## src/rtl/csr_trap_sequencer_pkg.sv

```systemverilog
// Shared definitions for the CSR trap/MRET sequencer: XLEN encodings,
// machine-mode CSR addresses, mstatus field positions, mtvec modes and
// the sequencer state encoding.
package csr_trap_sequencer_pkg;

    localparam logic [1:0] XLEN_32B  = 2'd1;
    localparam logic [1:0] XLEN_64B  = 2'd2;
    localparam logic [1:0] XLEN_128B = 2'd3;

    localparam logic [11:0] REG_MSTATUS_ADDR = 12'h300;
    localparam logic [11:0] REG_MTVEC_ADDR   = 12'h305;
    localparam logic [11:0] REG_MEPC_ADDR    = 12'h341;
    localparam logic [11:0] REG_MCAUSE_ADDR  = 12'h342;
    localparam logic [11:0] REG_MTVAL_ADDR   = 12'h343;

    localparam int MSTATUS_MIE    = 3;
    localparam int MSTATUS_MPIE   = 7;
    localparam int MSTATUS_MPP_LO = 11;
    localparam int MSTATUS_MPP_HI = 12;

    localparam logic [1:0] MTVEC_MODE_DIRECT   = 2'b00;
    localparam logic [1:0] MTVEC_MODE_VECTORED = 2'b01;

    typedef enum logic [2:0] {
        ST_IDLE        = 3'd0,
        ST_W_MEPC      = 3'd1,
        ST_W_MCAUSE    = 3'd2,
        ST_W_MTVAL     = 3'd3,
        ST_W_MSTATUS_T = 3'd4,
        ST_W_MSTATUS_R = 3'd5,
        ST_REDIRECT    = 3'd6
    } seq_state_t;

    // Data width for a 2-bit XLEN encoding: 1 -> 32, 2 -> 64, 3 -> 128.
    function automatic int xlen_width(input logic [1:0] xlen);
        return 1 << (int'(xlen) + 4);
    endfunction

endpackage

```

## src/rtl/csr_trap_sequencer_if.sv

```systemverilog
// Request/CSR-write/redirect bundle for the trap sequencer.
// master: hazard/exception unit + CSR file side; slave: the sequencer.
interface csr_trap_sequencer_if #(
    parameter int W = 64
);
    logic           i_trap_req;
    logic           i_trap_is_irq;
    logic [4:0]     i_trap_code;
    logic [W-1:0]   i_trap_pc;
    logic [W-1:0]   i_trap_tval;
    logic           i_mret_req;
    logic [W-1:0]   i_mstatus;
    logic [W-1:0]   i_mtvec;
    logic [W-1:0]   i_mepc;

    logic           o_ack;
    logic           o_busy;
    logic           o_csr_we;
    logic [11:0]    o_csr_waddr;
    logic [W-1:0]   o_csr_wdata;
    logic           o_redirect;
    logic [W-1:0]   o_redirect_pc;

    modport master (
        output i_trap_req, i_trap_is_irq, i_trap_code, i_trap_pc, i_trap_tval,
        output i_mret_req, i_mstatus, i_mtvec, i_mepc,
        input  o_ack, o_busy, o_csr_we, o_csr_waddr, o_csr_wdata,
        input  o_redirect, o_redirect_pc
    );

    modport slave (
        input  i_trap_req, i_trap_is_irq, i_trap_code, i_trap_pc, i_trap_tval,
        input  i_mret_req, i_mstatus, i_mtvec, i_mepc,
        output o_ack, o_busy, o_csr_we, o_csr_waddr, o_csr_wdata,
        output o_redirect, o_redirect_pc
    );

endinterface

```

## src/rtl/csr_trap_sequencer_target.sv

```systemverilog
// trap_target_calc: combinational trap vector from mtvec.
// Vectored mode offsets interrupts by code*4; exceptions and any other
// mode (including the reserved 2'b1x) go to the aligned base.
module trap_target_calc
    import csr_trap_sequencer_pkg::*;
#(
    parameter int W = 64
) (
    input  logic [W-1:0] mtvec,
    input  logic         irq,
    input  logic [4:0]   code,
    output logic [W-1:0] target
);

    logic [W-1:0] base;

    // Aligned base and optional vector offset; overflow wraps at W bits.
    always_comb begin
        base   = mtvec & ~W'(3);
        target = base;
        if ((mtvec[1:0] == MTVEC_MODE_VECTORED) && irq) begin
            target = base + (W'(code) << 2);
        end
    end

endmodule

```

## src/rtl/csr_trap_sequencer.sv

```systemverilog
// csr_trap_sequencer: drives the machine-mode CSR write port on trap
// entry (mepc, mcause, [mtval], mstatus) and on MRET (mstatus), then
// issues a one-cycle PC redirect. Outputs are registered, so each write
// appears the cycle after its state.
// Build option: CSR_TRAP_MTVAL_EN adds the mtval write to the trap path.
//
// state          | meaning
// ST_IDLE        | waiting; trap has priority over mret
// ST_W_MEPC      | write faulting pc (word aligned) to mepc
// ST_W_MCAUSE    | write {irq, code} to mcause
// ST_W_MTVAL     | write trap value to mtval (only with CSR_TRAP_MTVAL_EN)
// ST_W_MSTATUS_T | trap-entry mstatus update
// ST_W_MSTATUS_R | mret mstatus update
// ST_REDIRECT    | pulse redirect to latched target
module csr_trap_sequencer
    import csr_trap_sequencer_pkg::*;
#(
    parameter logic [1:0] XLEN = XLEN_64B
) (
    input  logic                 i_clk,
    input  logic                 i_rst_n,
    csr_trap_sequencer_if.slave  bus
);

    localparam int W = xlen_width(XLEN);

    seq_state_t     state;
    logic           lat_irq;
    logic [4:0]     lat_code;
    logic [W-1:0]   lat_pc;
`ifdef CSR_TRAP_MTVAL_EN
    logic [W-1:0]   lat_tval;
`endif
    logic [W-1:0]   lat_target;
    logic [W-1:0]   trap_target;

    logic           ack_q;
    logic           we_q;
    logic [11:0]    waddr_q;
    logic [W-1:0]   wdata_q;
    logic           redirect_q;
    logic [W-1:0]   redirect_pc_q;

    trap_target_calc #(.W(W)) u_target (
        .mtvec  (bus.i_mtvec),
        .irq    (bus.i_trap_is_irq),
        .code   (bus.i_trap_code),
        .target (trap_target)
    );

    function automatic logic [W-1:0] mstatus_on_trap(input logic [W-1:0] m);
        logic [W-1:0] r;
        r = m;
        r[MSTATUS_MPIE] = m[MSTATUS_MIE];
        r[MSTATUS_MIE]  = 1'b0;
        r[MSTATUS_MPP_HI:MSTATUS_MPP_LO] = 2'b11;
        return r;
    endfunction

    // M-only core: MPP always returns to M.
    function automatic logic [W-1:0] mstatus_on_mret(input logic [W-1:0] m);
        logic [W-1:0] r;
        r = m;
        r[MSTATUS_MIE]  = m[MSTATUS_MPIE];
        r[MSTATUS_MPIE] = 1'b1;
        r[MSTATUS_MPP_HI:MSTATUS_MPP_LO] = 2'b11;
        return r;
    endfunction

    function automatic logic [W-1:0] mcause_value(input logic irq, input logic [4:0] code);
        logic [W-1:0] r;
        r = '0;
        r[W-1] = irq;
        r[4:0] = code;
        return r;
    endfunction

    // Sequencer FSM with registered outputs; outputs default to 0 each cycle.
    always_ff @(posedge i_clk or negedge i_rst_n) begin
        if (!i_rst_n) begin
            state         <= ST_IDLE;
            lat_irq       <= 1'b0;
            lat_code      <= '0;
            lat_pc        <= '0;
`ifdef CSR_TRAP_MTVAL_EN
            lat_tval      <= '0;
`endif
            lat_target    <= '0;
            ack_q         <= 1'b0;
            we_q          <= 1'b0;
            waddr_q       <= '0;
            wdata_q       <= '0;
            redirect_q    <= 1'b0;
            redirect_pc_q <= '0;
        end else begin
            ack_q         <= 1'b0;
            we_q          <= 1'b0;
            waddr_q       <= '0;
            wdata_q       <= '0;
            redirect_q    <= 1'b0;
            redirect_pc_q <= '0;
            unique case (state)
                ST_IDLE: begin
                    if (bus.i_trap_req) begin
                        ack_q      <= 1'b1;
                        lat_irq    <= bus.i_trap_is_irq;
                        lat_code   <= bus.i_trap_code;
                        lat_pc     <= bus.i_trap_pc;
`ifdef CSR_TRAP_MTVAL_EN
                        lat_tval   <= bus.i_trap_tval;
`endif
                        lat_target <= trap_target;
                        state      <= ST_W_MEPC;
                    end else if (bus.i_mret_req) begin
                        ack_q      <= 1'b1;
                        lat_target <= bus.i_mepc;
                        state      <= ST_W_MSTATUS_R;
                    end
                end
                ST_W_MEPC: begin
                    we_q    <= 1'b1;
                    waddr_q <= REG_MEPC_ADDR;
                    wdata_q <= lat_pc & ~W'(3);
                    state   <= ST_W_MCAUSE;
                end
                ST_W_MCAUSE: begin
                    we_q    <= 1'b1;
                    waddr_q <= REG_MCAUSE_ADDR;
                    wdata_q <= mcause_value(lat_irq, lat_code);
`ifdef CSR_TRAP_MTVAL_EN
                    state   <= ST_W_MTVAL;
`else
                    state   <= ST_W_MSTATUS_T;
`endif
                end
                ST_W_MTVAL: begin
`ifdef CSR_TRAP_MTVAL_EN
                    we_q    <= 1'b1;
                    waddr_q <= REG_MTVAL_ADDR;
                    wdata_q <= lat_tval;
                    state   <= ST_W_MSTATUS_T;
`else
                    state   <= ST_IDLE;
`endif
                end
                ST_W_MSTATUS_T: begin
                    we_q    <= 1'b1;
                    waddr_q <= REG_MSTATUS_ADDR;
                    wdata_q <= mstatus_on_trap(bus.i_mstatus);
                    state   <= ST_REDIRECT;
                end
                ST_W_MSTATUS_R: begin
                    we_q    <= 1'b1;
                    waddr_q <= REG_MSTATUS_ADDR;
                    wdata_q <= mstatus_on_mret(bus.i_mstatus);
                    state   <= ST_REDIRECT;
                end
                ST_REDIRECT: begin
                    redirect_q    <= 1'b1;
                    redirect_pc_q <= lat_target;
                    state         <= ST_IDLE;
                end
                default: state <= ST_IDLE;
            endcase
        end
    end

    assign bus.o_ack         = ack_q;
    assign bus.o_busy        = (state != ST_IDLE);
    assign bus.o_csr_we      = we_q;
    assign bus.o_csr_waddr   = waddr_q;
    assign bus.o_csr_wdata   = wdata_q;
    assign bus.o_redirect    = redirect_q;
    assign bus.o_redirect_pc = redirect_pc_q;

endmodule

```

## src/flat_wrapper.sv

```systemverilog
// flat-port wrapper written by rule: the top's interface ports become plain ports
module csr_trap_sequencer_flat import csr_trap_sequencer_pkg::*;
#(
    parameter logic [1:0] XLEN = XLEN_64B
)
  (i_clk, i_rst_n, bus_i_trap_req, bus_i_trap_is_irq, bus_i_trap_code, bus_i_trap_pc, bus_i_trap_tval, bus_i_mret_req, bus_i_mstatus, bus_i_mtvec, bus_i_mepc, bus_o_ack, bus_o_busy, bus_o_csr_we, bus_o_csr_waddr, bus_o_csr_wdata, bus_o_redirect, bus_o_redirect_pc);
  csr_trap_sequencer_if #(.W((64))) bus_i ();
  input  logic i_clk;
  input  logic i_rst_n;
  input wire logic [$bits(bus_i.i_trap_req)-1:0] bus_i_trap_req;
  input wire logic [$bits(bus_i.i_trap_is_irq)-1:0] bus_i_trap_is_irq;
  input wire logic [$bits(bus_i.i_trap_code)-1:0] bus_i_trap_code;
  input wire logic [$bits(bus_i.i_trap_pc)-1:0] bus_i_trap_pc;
  input wire logic [$bits(bus_i.i_trap_tval)-1:0] bus_i_trap_tval;
  input wire logic [$bits(bus_i.i_mret_req)-1:0] bus_i_mret_req;
  input wire logic [$bits(bus_i.i_mstatus)-1:0] bus_i_mstatus;
  input wire logic [$bits(bus_i.i_mtvec)-1:0] bus_i_mtvec;
  input wire logic [$bits(bus_i.i_mepc)-1:0] bus_i_mepc;
  output wire logic [$bits(bus_i.o_ack)-1:0] bus_o_ack;
  output wire logic [$bits(bus_i.o_busy)-1:0] bus_o_busy;
  output wire logic [$bits(bus_i.o_csr_we)-1:0] bus_o_csr_we;
  output wire logic [$bits(bus_i.o_csr_waddr)-1:0] bus_o_csr_waddr;
  output wire logic [$bits(bus_i.o_csr_wdata)-1:0] bus_o_csr_wdata;
  output wire logic [$bits(bus_i.o_redirect)-1:0] bus_o_redirect;
  output wire logic [$bits(bus_i.o_redirect_pc)-1:0] bus_o_redirect_pc;
  assign bus_i.i_trap_req = bus_i_trap_req;
  assign bus_i.i_trap_is_irq = bus_i_trap_is_irq;
  assign bus_i.i_trap_code = bus_i_trap_code;
  assign bus_i.i_trap_pc = bus_i_trap_pc;
  assign bus_i.i_trap_tval = bus_i_trap_tval;
  assign bus_i.i_mret_req = bus_i_mret_req;
  assign bus_i.i_mstatus = bus_i_mstatus;
  assign bus_i.i_mtvec = bus_i_mtvec;
  assign bus_i.i_mepc = bus_i_mepc;
  assign bus_o_ack = bus_i.o_ack;
  assign bus_o_busy = bus_i.o_busy;
  assign bus_o_csr_we = bus_i.o_csr_we;
  assign bus_o_csr_waddr = bus_i.o_csr_waddr;
  assign bus_o_csr_wdata = bus_i.o_csr_wdata;
  assign bus_o_redirect = bus_i.o_redirect;
  assign bus_o_redirect_pc = bus_i.o_redirect_pc;
  csr_trap_sequencer #(.XLEN(XLEN)) u_core (.i_clk(i_clk), .i_rst_n(i_rst_n), .bus(bus_i));
endmodule
```

## config.mk

```make
export PLATFORM = ihp-sg13g2
export DESIGN_NAME = csr_trap_sequencer_flat
export DESIGN_NICKNAME = d
export VERILOG_FILES = /design/src/rtl/csr_trap_sequencer_pkg.sv /design/src/rtl/csr_trap_sequencer_if.sv /design/src/rtl/csr_trap_sequencer_target.sv /design/src/rtl/csr_trap_sequencer.sv /design/src/flat_wrapper.sv
export SDC_FILE = /design/constraint.sdc
export NUM_CORES = 1
export LEC_CHECK = 0
export BUFFER_PORTS_ARGS = -buffer_cell sg13g2_buf_2
export CAP_MARGIN = 20
export CORE_MARGIN = 24
export CORE_UTILIZATION = 54
export DETAILED_ROUTE_END_ITERATION = 10
export HOLD_SLACK_MARGIN = 0.06
export PLACE_DENSITY = 0.92
export SKIP_CTS_REPAIR_TIMING = 1
export SLEW_MARGIN = 20
export SYNTH_ARGS = -nofsm -noshare
export SYNTH_HDL_FRONTEND = slang
export SYNTH_SLANG_ARGS = --single-unit
```

## constraint.sdc

```tcl
create_clock -name i_clk -period 5.1 [get_ports i_clk]
set_input_delay 0.765 -clock i_clk [delete_from_list [all_inputs] [get_ports i_clk]]
set_output_delay 0.765 -clock i_clk [all_outputs]
set_load 0.01 [all_outputs]
```

==> impl_metrics.json, run 1 <==
{
  "crit_slowest_cell": "nand3b_1",
  "gr-total-overflow": 0,
  "portBuffers": 398,
  "grt_max_degree": 9,
  "finalCriticalPeriod_ns": 2.59,
  "end_kind": "flip-flop",
  "cp_cell_sequence": "buf_2, nand3b_1, nor2_1, nand4_1, nor4_2, nand3_1, xor2_1, a221oi_1",
  "mostFrequentLayoutCells": "buf_2, dfrbpq_1, buf_1",
  "max-cap-violations": 0,
  "p_int_mw": 6.16,
  "seq_area_mm2": 0.0132,
  "clk-insertion-delay-late_ns": 0.31,
  "drc": 0,
  "ys_types": 32,
  "path_max_fanout": 8,
  "grt_pass1_wl_um": 82600,
  "antenna_cells": 0,
  "pin_count": 474,
  "yosysTopAreaCell": "dfrbpq_1",
  "setup_viol": 0,
  "hpwlAfterDp_um": 45700,
  "finalNetCount": 1897,
  "area_growth_pct": 27.9,
  "outcome": "finished, final reports clean",
  "synth_top_area_share_pct": 61.6,
  "netlist_instances": 1079,
  "p_clk_share_pct": 23.8,
  "drt_iter0_markers": 923,
  "max_slew_margin_pct": 72.1,
  "rows": 52,
  "htreeDepth": 3,
  "synth-seq-area-share_pct": 61.6,
  "fp.dieH_um": 247,
  "core_area_mm2": 0.0391,
  "peakVddDrop_uv": 10400,
  "mostFrequentLayoutCell": "buf_2",
  "finalClockSkew_ns": 0.0114,
  "period_share_pct": 50.8,
  "holdCritPathClass": "reg2reg",
  "dieWidth_um": 247,
  "worstPathRequired_ns": 5.26,
  "p_seq_share_pct": 54.4,
  "p_per_area_mw_per_mm2": 293,
  "p_sw_mw": 1.85,
  "cpLargestDelayFamily": "simple AND/OR/NAND/NOR gates",
  "num_vias": 10122,
  "die-area_mm2": 0.0611,
  "clockBufferDepth": 3,
  "initial_utilization_pct": 54.8,
  "ys.flop_type": "dfrbpq_1",
  "swShare_pct": 23.1,
  "grt_setup_unrepaired": "no",
  "routed_wl_um": 57600,
  "setup_ws_ns": 2.51,
  "cp_data_arrival_time_ns": 2.75,
  "vias_per_cell": 6.44,
  "timing.fmax_mhz": 386,
  "tightestPinTransition_ns": 0.699,
  "finalWeightedCongestion": 0.622,
  "multi_input_area_mm2": 0.00720,
  "layout-drive-gt1-share_pct": 29.1,
  "cp_num_buf_inv": 1,
  "fillCellCount": 1607,
  "yosys-top-cells-area": "dfrbpq_1, mux2_1, a22oi_1",
  "antenna_left": 0,
  "yosys_warnings": 1,
  "hold_viol": 0,
  "drv_fanout": 0,
  "ys_seq_elements": 269,
  "grt_usage_pct": 12.0,
  "drv_slew": 0,
  "fin_setup_tns_ns": 0,
  "grt_pass1_vias": 10061,
  "clock_sinks": 269,
  "cts-root-buf": "buf_8",
  "cellLeakagePower_nw": 967,
  "slowest_delay_ns": 0.42,
  "drtPass1Iterations": 5,
  "clk_pin_slew_ns": 0.02,
  "setup.worst_path.class": "in2reg",
  "wl_per_cell_um": 36.7,
  "comb_power_share_pct": 21.8,
  "pre_cts_ws_ns": 2.33,
  "cts_buffers": 43,
  "grt_antenna_before_repair": 0,
  "synth_area_mm2": 0.0214,
  "synth_area_per_cell_um2": 19.8,
  "tap_cells": 0,
  "cts_tree": "done",
  "start_kind": "input pin"
}
==> layout make-up <==
cell class | instances | share of cell area [%]
Inverter | 76 | 1.51
Timing Repair Buffer | 518 | 16.4
Multi-Input combinational cell | 652 | 26.3
Sequential cell | 269 | 48.1
Tie cell | 7 | 0.186
Clock buffer | 50 | 7.49
==> power by group through the flow <==
stage               registers, mW  logic, mW  clock network [mW]
floorplan                    4.36      0.929                   0
global placement             4.34       1.64                   0
detailed placement           4.37       1.70                   0
CTS                          4.36       1.74                1.91
global route                 4.42       1.91                2.00
finish                       4.36       1.75                1.91
==> sequential cells by signal (all words and copies together), names as in the netlist <==
| signal | count |
|---|---|
| u_core.bus.o_csr_wdata | 64 |
| u_core.bus.o_redirect_pc | 64 |
| u_core.lat_target | 64 |
| u_core.lat_pc | 62 |
| u_core.lat_code | 5 |
| u_core.bus.o_csr_waddr | 4 |
| u_core.state | 3 |
| u_core.bus.o_ack | 1 |
| u_core.bus.o_redirect | 1 |
| u_core.lat_irq | 1 |
==> synth_stat cells (8+ instances only) <==
master / count
inv_1: 76
nand4_1: 18
nand2_1: 36
a22oi_1: 78
and3_1: 15
a21oi_1: 48
xnor2_1: 21
a221oi_1: 12
nor2_1: 44
buf_1: 75
nand3b_1: 8
dfrbpq_1: 269
xor2_1: 28
nand2b_1: 29
and2_1: 76
o21ai_1: 66
nor3_1: 17
and4_1: 8
nand3_1: 24
or2_1: 18
mux2_1: 74
==> worst register-to-register path, stage by stage, from the launching register on <==
cell and delay (ns):
dfrbpq_1 0.23, nor3_1 0.45, nand2_1 0.41, nand2_1 0.19, buf_1 0.25, buf_1 0.25, buf_1 0.21, buf_1 0.20
o21ai_1 0.09, a21oi_1 0.07
==> logic make-up (layout without fill, tap and decap cells) <==
group           count (synthesis)  in the layout  synth area share (%)
xor+xnor                       49             49                  3.32
buf+inv                       157            644                  4.76
flops                         269            269                  61.6
mux                            74             74                  6.27
other cells                     1              7                0.0339
compound gates                211            211                  10.0
simple gates                  318            318                  14.0
==> metal layers <==
metal	up-vias	share of wire, %	track usage (%)	wire length [um]
Metal2	4743	53	31.4	30500
Metal4	2	6.0	0.798	3450
Metal1	4895	-	-	-
Metal3	482	41	17.5	23600
Metal5	-	0.038	0	22
==> final timing paths <==
kind	end	slack (ns)	from	depth (start not counted)
min	u_core.bus.o_redirect_pc[21]	0.26	u_core.lat_target[21]	1
min in group asynchronous	u_core.lat_target[46]	0.71	i_rst_n	1
min reg2reg	u_core.bus.o_redirect_pc[21]	0.26	u_core.lat_target[21]	1
max reg2reg	u_core.lat_target[7]	2.61	u_core.state[1]	9
max in group asynchronous	u_core.lat_pc[49]	3.02	i_rst_n	7
max	u_core.lat_target[47]	2.51	bus_i_mtvec[1]	8
==> metrics by stage <==
| stage | hold slack, ns | util [%] | std cells | area, um^2 | power, mW |
|---|---|---|---|---|---|
| floorplan | 0.252 | - | 1085 | 21400 | 5.29 |
| global placement | 0.255 | 64.8 | 1522 | 25300 | 5.97 |
| detailed placement | 0.256 | 64.8 | 1522 | 25300 | 6.08 |
| CTS | 0.262 | 70.1 | 1572 | 27400 | 8.01 |
| global route | 0.268 | 70.1 | 1572 | 27400 | 8.32 |
| finish | 0.263 | 70.1 | 1572 | 27400 | 8.02 |
Note: power is estimated with default switching activity, not from simulation.
==> run 2, diff against run 1 <==
--- a/config.mk
+++ b/config.mk
@@ -8,10 +8,10 @@
 export BUFFER_PORTS_ARGS = -buffer_cell sg13g2_buf_2
 export CAP_MARGIN = 20
 export CORE_MARGIN = 24
-export CORE_UTILIZATION = 54
+export CORE_UTILIZATION = 51
 export DETAILED_ROUTE_END_ITERATION = 10
 export HOLD_SLACK_MARGIN = 0.06
-export PLACE_DENSITY = 0.92
+export PLACE_DENSITY = 0.88
 export SKIP_CTS_REPAIR_TIMING = 1
 export SLEW_MARGIN = 20
 export SYNTH_ARGS = -nofsm -noshare
==> constraint.sdc (replaced) <==
create_clock -name i_clk -period 2.5 [get_ports i_clk]
set_input_delay 0.375 -clock i_clk [delete_from_list [all_inputs] [get_ports i_clk]]
set_output_delay 0.375 -clock i_clk [all_outputs]
set_load 0.01 [all_outputs]
==> run 2 against run 1 <==
Register-to-register slack worse by 2.0 ns. Wire length increased by 0.88%. Clock skew is 0.0089 ns higher. Power increased by 100%. Largest power group unchanged.
==> impl_metrics.json, run 2 (synthesis results as in run 1) <==
{
  "outcome": "finished, final reports clean",
  "worstPathRequired_ns": 2.67,
  "clock_sinks": 269,
  "wl_per_cell_um": 36.7,
  "clockBufferDepth": 3,
  "timing.hold.ws_ns": 0.239,
  "drt_iter0_markers": 754,
  "num_vias": 10126,
  "route.metal4.wl_um": 3420,
  "holdCritPathClass": "in2reg",
  "slowest_delay_ns": 0.28,
  "place_area_mm2": 0.0254,
  "peakVddDrop_uv": 10400,
  "fp.dieH_um": 253,
  "rows": 53,
  "min_from": "bus_i_mstatus[4]",
  "grt_usage_pct": 11.6,
  "hpwlAfterDp_um": 46300,
  "fillCellCount": 1808,
  "portBuffers": 398,
  "core_area_mm2": 0.0410,
  "r2r_start": "u_core.state[1]",
  "clk_pin_slew_ns": 0.03,
  "finalClockSkew_ns": 0.0204,
  "drt-metal2-wl_um": 30700,
  "metal3_length_um": 24000,
  "htreeDepth": 3,
  "finalNetCount": 1911,
  "start_kind": "flip-flop",
  "pre_cts_ws_ns": 0.326,
  "design_area_mm2": 0.0275,
  "gr-total-overflow": 0,
  "fin_setup_tns_ns": 0,
  "drc": 0,
  "cellLeakagePower_nw": 1070,
  "finalWeightedCongestion": 0.621,
  "grt.metal3_usage_pct": 16.9,
  "drtPass1Iterations": 5,
  "clk-insertion-delay-late_ns": 0.31,
  "cts_buffers": 43,
  "tap_cells": 0,
  "grtUsagemetal2_pct": 30.2,
  "grt_max_degree": 9,
  "antenna_left": 0,
  "dieWidth_um": 253,
  "drv_fanout": 0,
  "critical_path.startpoint": "u_core.state[1]",
  "busiest_layer": "Metal2",
  "setup.worst_path.class": "reg2reg",
  "cp_cell_sequence": "nor3_1, buf_1, inv_1, nor2_1, buf_1, buf_1, nand2_1, mux2_1, nand4_1",
  "cts_tree": "done",
  "end_kind": "flip-flop",
  "drv_slew": 0,
  "use_metal4_pct": 0.679,
  "mostFrequentLayoutCell": "buf_2",
  "crit_path_frequent_cell": "buf_1",
  "setup_ws_ns": 0.574,
  "timing.fmax_mhz": 519,
  "finalCriticalPeriod_ns": 1.93,
  "cts-root-buf": "buf_8",
  "path_max_fanout": 8,
  "antenna_cells": 0,
  "hold_viol": 0,
  "die-area_mm2": 0.0639,
  "layout-drive-gt1-share_pct": 29.0,
  "p_per_area_mw_per_mm2": 596,
  "setup_viol": 0,
  "area_growth_pct": 28.4,
  "period_share_pct": 77.0,
  "grt_pass1_vias": 10191,
  "crit_slowest_cell": "nor2_1",
  "vias_per_cell": 6.38,
  "tightestPinTransition_ns": 0.591,
  "mostFrequentLayoutCells": "buf_2, dfrbpq_1, buf_1",
  "r2r_slack_ns": 0.57,
  "grt_setup_unrepaired": "no",
  "pin_count": 474,
  "max-cap-violations": 0,
  "grt_antenna_before_repair": 0,
  "max_slew_margin_pct": 76.4,
  "cp_data_arrival_time_ns": 2.09,
  "initial_utilization_pct": 52.2,
  "grt_pass1_wl_um": 83400,
  "routed_wl_um": 58100
}
## run 2: layout make-up
cell class                      instances  area [um^2]  area share (%)
Inverter                               76          414            1.51
Tie cell                                7         50.8           0.185
Clock buffer                           50         2050            7.46
Multi-Input combinational cell        652         7200            26.2
Timing Repair Buffer                  532         4590            16.7
Sequential cell                       269        13200            47.9
## run 2: report_power, final
group,internal (mW),switching (mW),total [mW]
registers,8.35,0.559,8.91
clock network,2.61,1.28,3.89
logic,1.63,1.94,3.57
total,12.6,3.78,16.4
## run 2: worst paths after layout
kind	cells after the start	end
max	9	u_core.lat_target[63]
min	3	u_core.bus.o_csr_wdata[4]
max reg2reg	9	u_core.lat_target[63]
min reg2reg	1	u_core.bus.o_redirect_pc[63]
max in group asynchronous	4	u_core.lat_pc[56]
min in group asynchronous	1	u_core.lat_target[51]
## run 2: critical path: cells and delay by family, from the launching register on
family / cells / cell delay, ns
buffers and inverters: 4 / 0.74
AND/OR/NAND/NOR: 4 / 0.66
flip-flops: 1 / 0.25
multiplexers: 1 / 0.15
## run 2: layer usage
metal / vias to the layer above / part of all wire [%]
Metal1: 4930 / -
Metal2: 4793 / 53
Metal3: 397 / 41
Metal4: 6 / 5.9
Metal5: - / 0.055
## run 2: through the flow
stage | total power, mW | instances | utilization [%]
after global routing | 17.0 | 1586 | 67.1
after detailed placement | 12.4 | 1536 | 62.1
after global placement | 12.2 | 1536 | 62.1
after CTS | 16.4 | 1586 | 67.1
final | 16.4 | 1586 | 67.1
after floorplan | 10.8 | 1085 | -
==> run 3, diff against run 2 <==
==> constraint.sdc (replaced) <==
create_clock -name i_clk -period 1.8 [get_ports i_clk]
set_input_delay 0.27 -clock i_clk [delete_from_list [all_inputs] [get_ports i_clk]]
set_output_delay 0.27 -clock i_clk [all_outputs]
set_load 0.01 [all_outputs]
==> run 3 against run 2 <==
Combinational power rose by 43%. Global-route usage up 0.10 points. Clock power is 39% higher. Final area increased by 1.3%. Cell count up 2.0%. Setup slack got worse by 0.37 ns. Clock skew is 0.012 ns lower. Hold slack lost 0.096 ns. Power rose by 40%. Critical path type is now in2reg. Largest power group unchanged. Highest routed layer unchanged.
==> impl_metrics.json, run 3 (synthesis results as in run 1) <==
{
  "route.metal4.wl_um": 3790,
  "hold_path_depth": 3,
  "fillCellCount": 1778,
  "reg2reg_depth": 8,
  "core_area_mm2": 0.0410,
  "initial_utilization_pct": 52.2,
  "cellLeakagePower_nw": 1060,
  "drtPass1Iterations": 5,
  "hold_viol": 0,
  "grt_setup_unrepaired": "no",
  "num_vias": 10361,
  "busiest_layer": "Metal2",
  "pin_count": 474,
  "max_slew_margin_pct": 84.8,
  "r2r_slack_ns": 0.26,
  "start_kind": "input pin",
  "period_share_pct": 88.4,
  "worstPathRequired_ns": 1.96,
  "rows": 53,
  "p_per_area_mw_per_mm2": 821,
  "peakVddDrop_uv": 12000,
  "grt_pass1_wl_um": 84100,
  "vias_per_cell": 6.40,
  "grt_usage_pct": 11.7,
  "fp.dieH_um": 253,
  "dieWidth_um": 253,
  "path_max_fanout": 5,
  "finalNetCount": 1943,
  "setup_ws_ns": 0.208,
  "min_from": "bus_i_mstatus[58]",
  "wl_per_cell_um": 36.2,
  "routed_wl_um": 58600,
  "rr_endpoint": "u_core.lat_target[14]",
  "metal3_length_um": 23900,
  "end_kind": "flip-flop",
  "clockBufferDepth": 3,
  "grt_antenna_before_repair": 0,
  "portBuffers": 398,
  "grt.metal3_usage_pct": 16.9,
  "clk-insertion-delay-late_ns": 0.30,
  "tap_cells": 0,
  "grt_max_degree": 9,
  "clk_pin_slew_ns": 0.03,
  "clock_sinks": 269,
  "multi_input_area_mm2": 0.00721,
  "finalWeightedCongestion": 0.619,
  "drt_iter0_markers": 935,
  "mostFrequentLayoutCells": "buf_2, dfrbpq_1, buf_1",
  "hpwlAfterDp_um": 46700,
  "pre_cts_ws_ns": -0.0213,
  "antenna_cells": 0,
  "cts_tree": "done",
  "setup.worst_path.class": "in2reg",
  "drc": 0,
  "drv_slew": 0,
  "use_metal4_pct": 1.24,
  "fin_setup_tns_ns": 0,
  "tightestPinTransition_ns": 0.381,
  "r2r_start": "u_core.state[0]",
  "drt-metal2-wl_um": 30900,
  "finalClockSkew_ns": 0.00852,
  "holdCritPathClass": "in2reg",
  "outcome": "finished, final reports clean",
  "seq_area_mm2": 0.0132,
  "timing.fmax_mhz": 628,
  "layout-drive-gt1-share_pct": 29.5,
  "cts-root-buf": "buf_8",
  "cp_data_arrival_time_ns": 1.75,
  "finalCriticalPeriod_ns": 1.59,
  "cts_buffers": 43,
  "holdPathEnd": "u_core.bus.o_csr_wdata[58]",
  "setup_viol": 0,
  "drv_fanout": 0,
  "htreeDepth": 3,
  "die-area_mm2": 0.0639,
  "area_growth_pct": 30.1,
  "max-cap-violations": 0,
  "mostFrequentLayoutCell": "buf_2",
  "grtUsagemetal2_pct": 30.2,
  "gr-total-overflow": 0,
  "grt_pass1_vias": 10331,
  "antenna_left": 0
}
==> run 3: cell count changes in the layout (fill, tap and decap cells not counted) <==
cell / previous run / this run
nor3_2: 3 / 4
nand2_1: 36 / 35
nand2_2: 1 / 2
buf_2: 402 / 410
nor3_1: 17 / 16
buf_4: 0 / 3
buf_8: 10 / 15
buf_1: 130 / 146
==> run 3: worst max-delay path by stage <==
stage | from | end | slack (ns)
after floorplan | bus_i_mtvec[9] | u_core.lat_target[47] | 0.16
after global placement | bus_i_mtvec[9] | u_core.lat_target[57] | 0.02
after detailed placement | bus_i_mtvec[9] | u_core.lat_target[49] | -0.02
after CTS | u_core.state[0] | u_core.lat_target[29] | 0.14
after global routing | u_core.state[0] | u_core.lat_target[12] | 0.11
final | bus_i_trap_is_irq | u_core.lat_target[58] | 0.21
==> run 3: power by group <==
part	total (mW)	switching [mW]	internal, mW
clock network	5.42	1.80	3.62
logic	5.10	2.75	2.35
registers	12.4	0.755	11.6
==> run 3: routing by layer <==
| metal | part of all wire, % | vias up |
|---|---|---|
| Metal1 | - | 5007 |
| Metal2 | 53 | 4870 |
| Metal3 | 41 | 476 |
| Metal4 | 6.5 | 8 |
| Metal5 | 0.056 | - |
==> run 3: per-stage QoR <==
| step | total power, mW | area (um^2) | utilization, % | cells | hold WS, ns |
|---|---|---|---|---|---|
| after global placement | 17.1 | 25800 | 62.9 | 1568 | 0.255 |
| after CTS | 22.9 | 27800 | 67.9 | 1618 | 0.119 |
| final | 22.9 | 27800 | 68.0 | 1618 | 0.143 |
| after floorplan | 15.0 | 21400 | - | 1085 | 0.252 |
| after detailed placement | 17.4 | 25800 | 62.9 | 1568 | 0.257 |
| after global routing | 23.7 | 27800 | 68.0 | 1618 | 0.107 |
==> run 3: final cells by class <==
| cell class | instances | area share (%) |
|---|---|---|
| multi-input cells | 652 | 25.9 |
| clock buffers | 50 | 7.36 |
| inverters | 76 | 1.49 |
| tie cells | 7 | 0.182 |
| flip-flops and latches | 269 | 47.3 |
| repair buffers | 564 | 17.7 |
==> run 3: critical path, stage by stage <==
cell	delay, ns
buf_2	0.07
nand3b_1	0.15
nor2_1	0.24
nand3_1	0.16
or4_1	0.23
buf_4	0.11
nor4_1	0.19
mux2_1	0.21
nor3_1	0.12
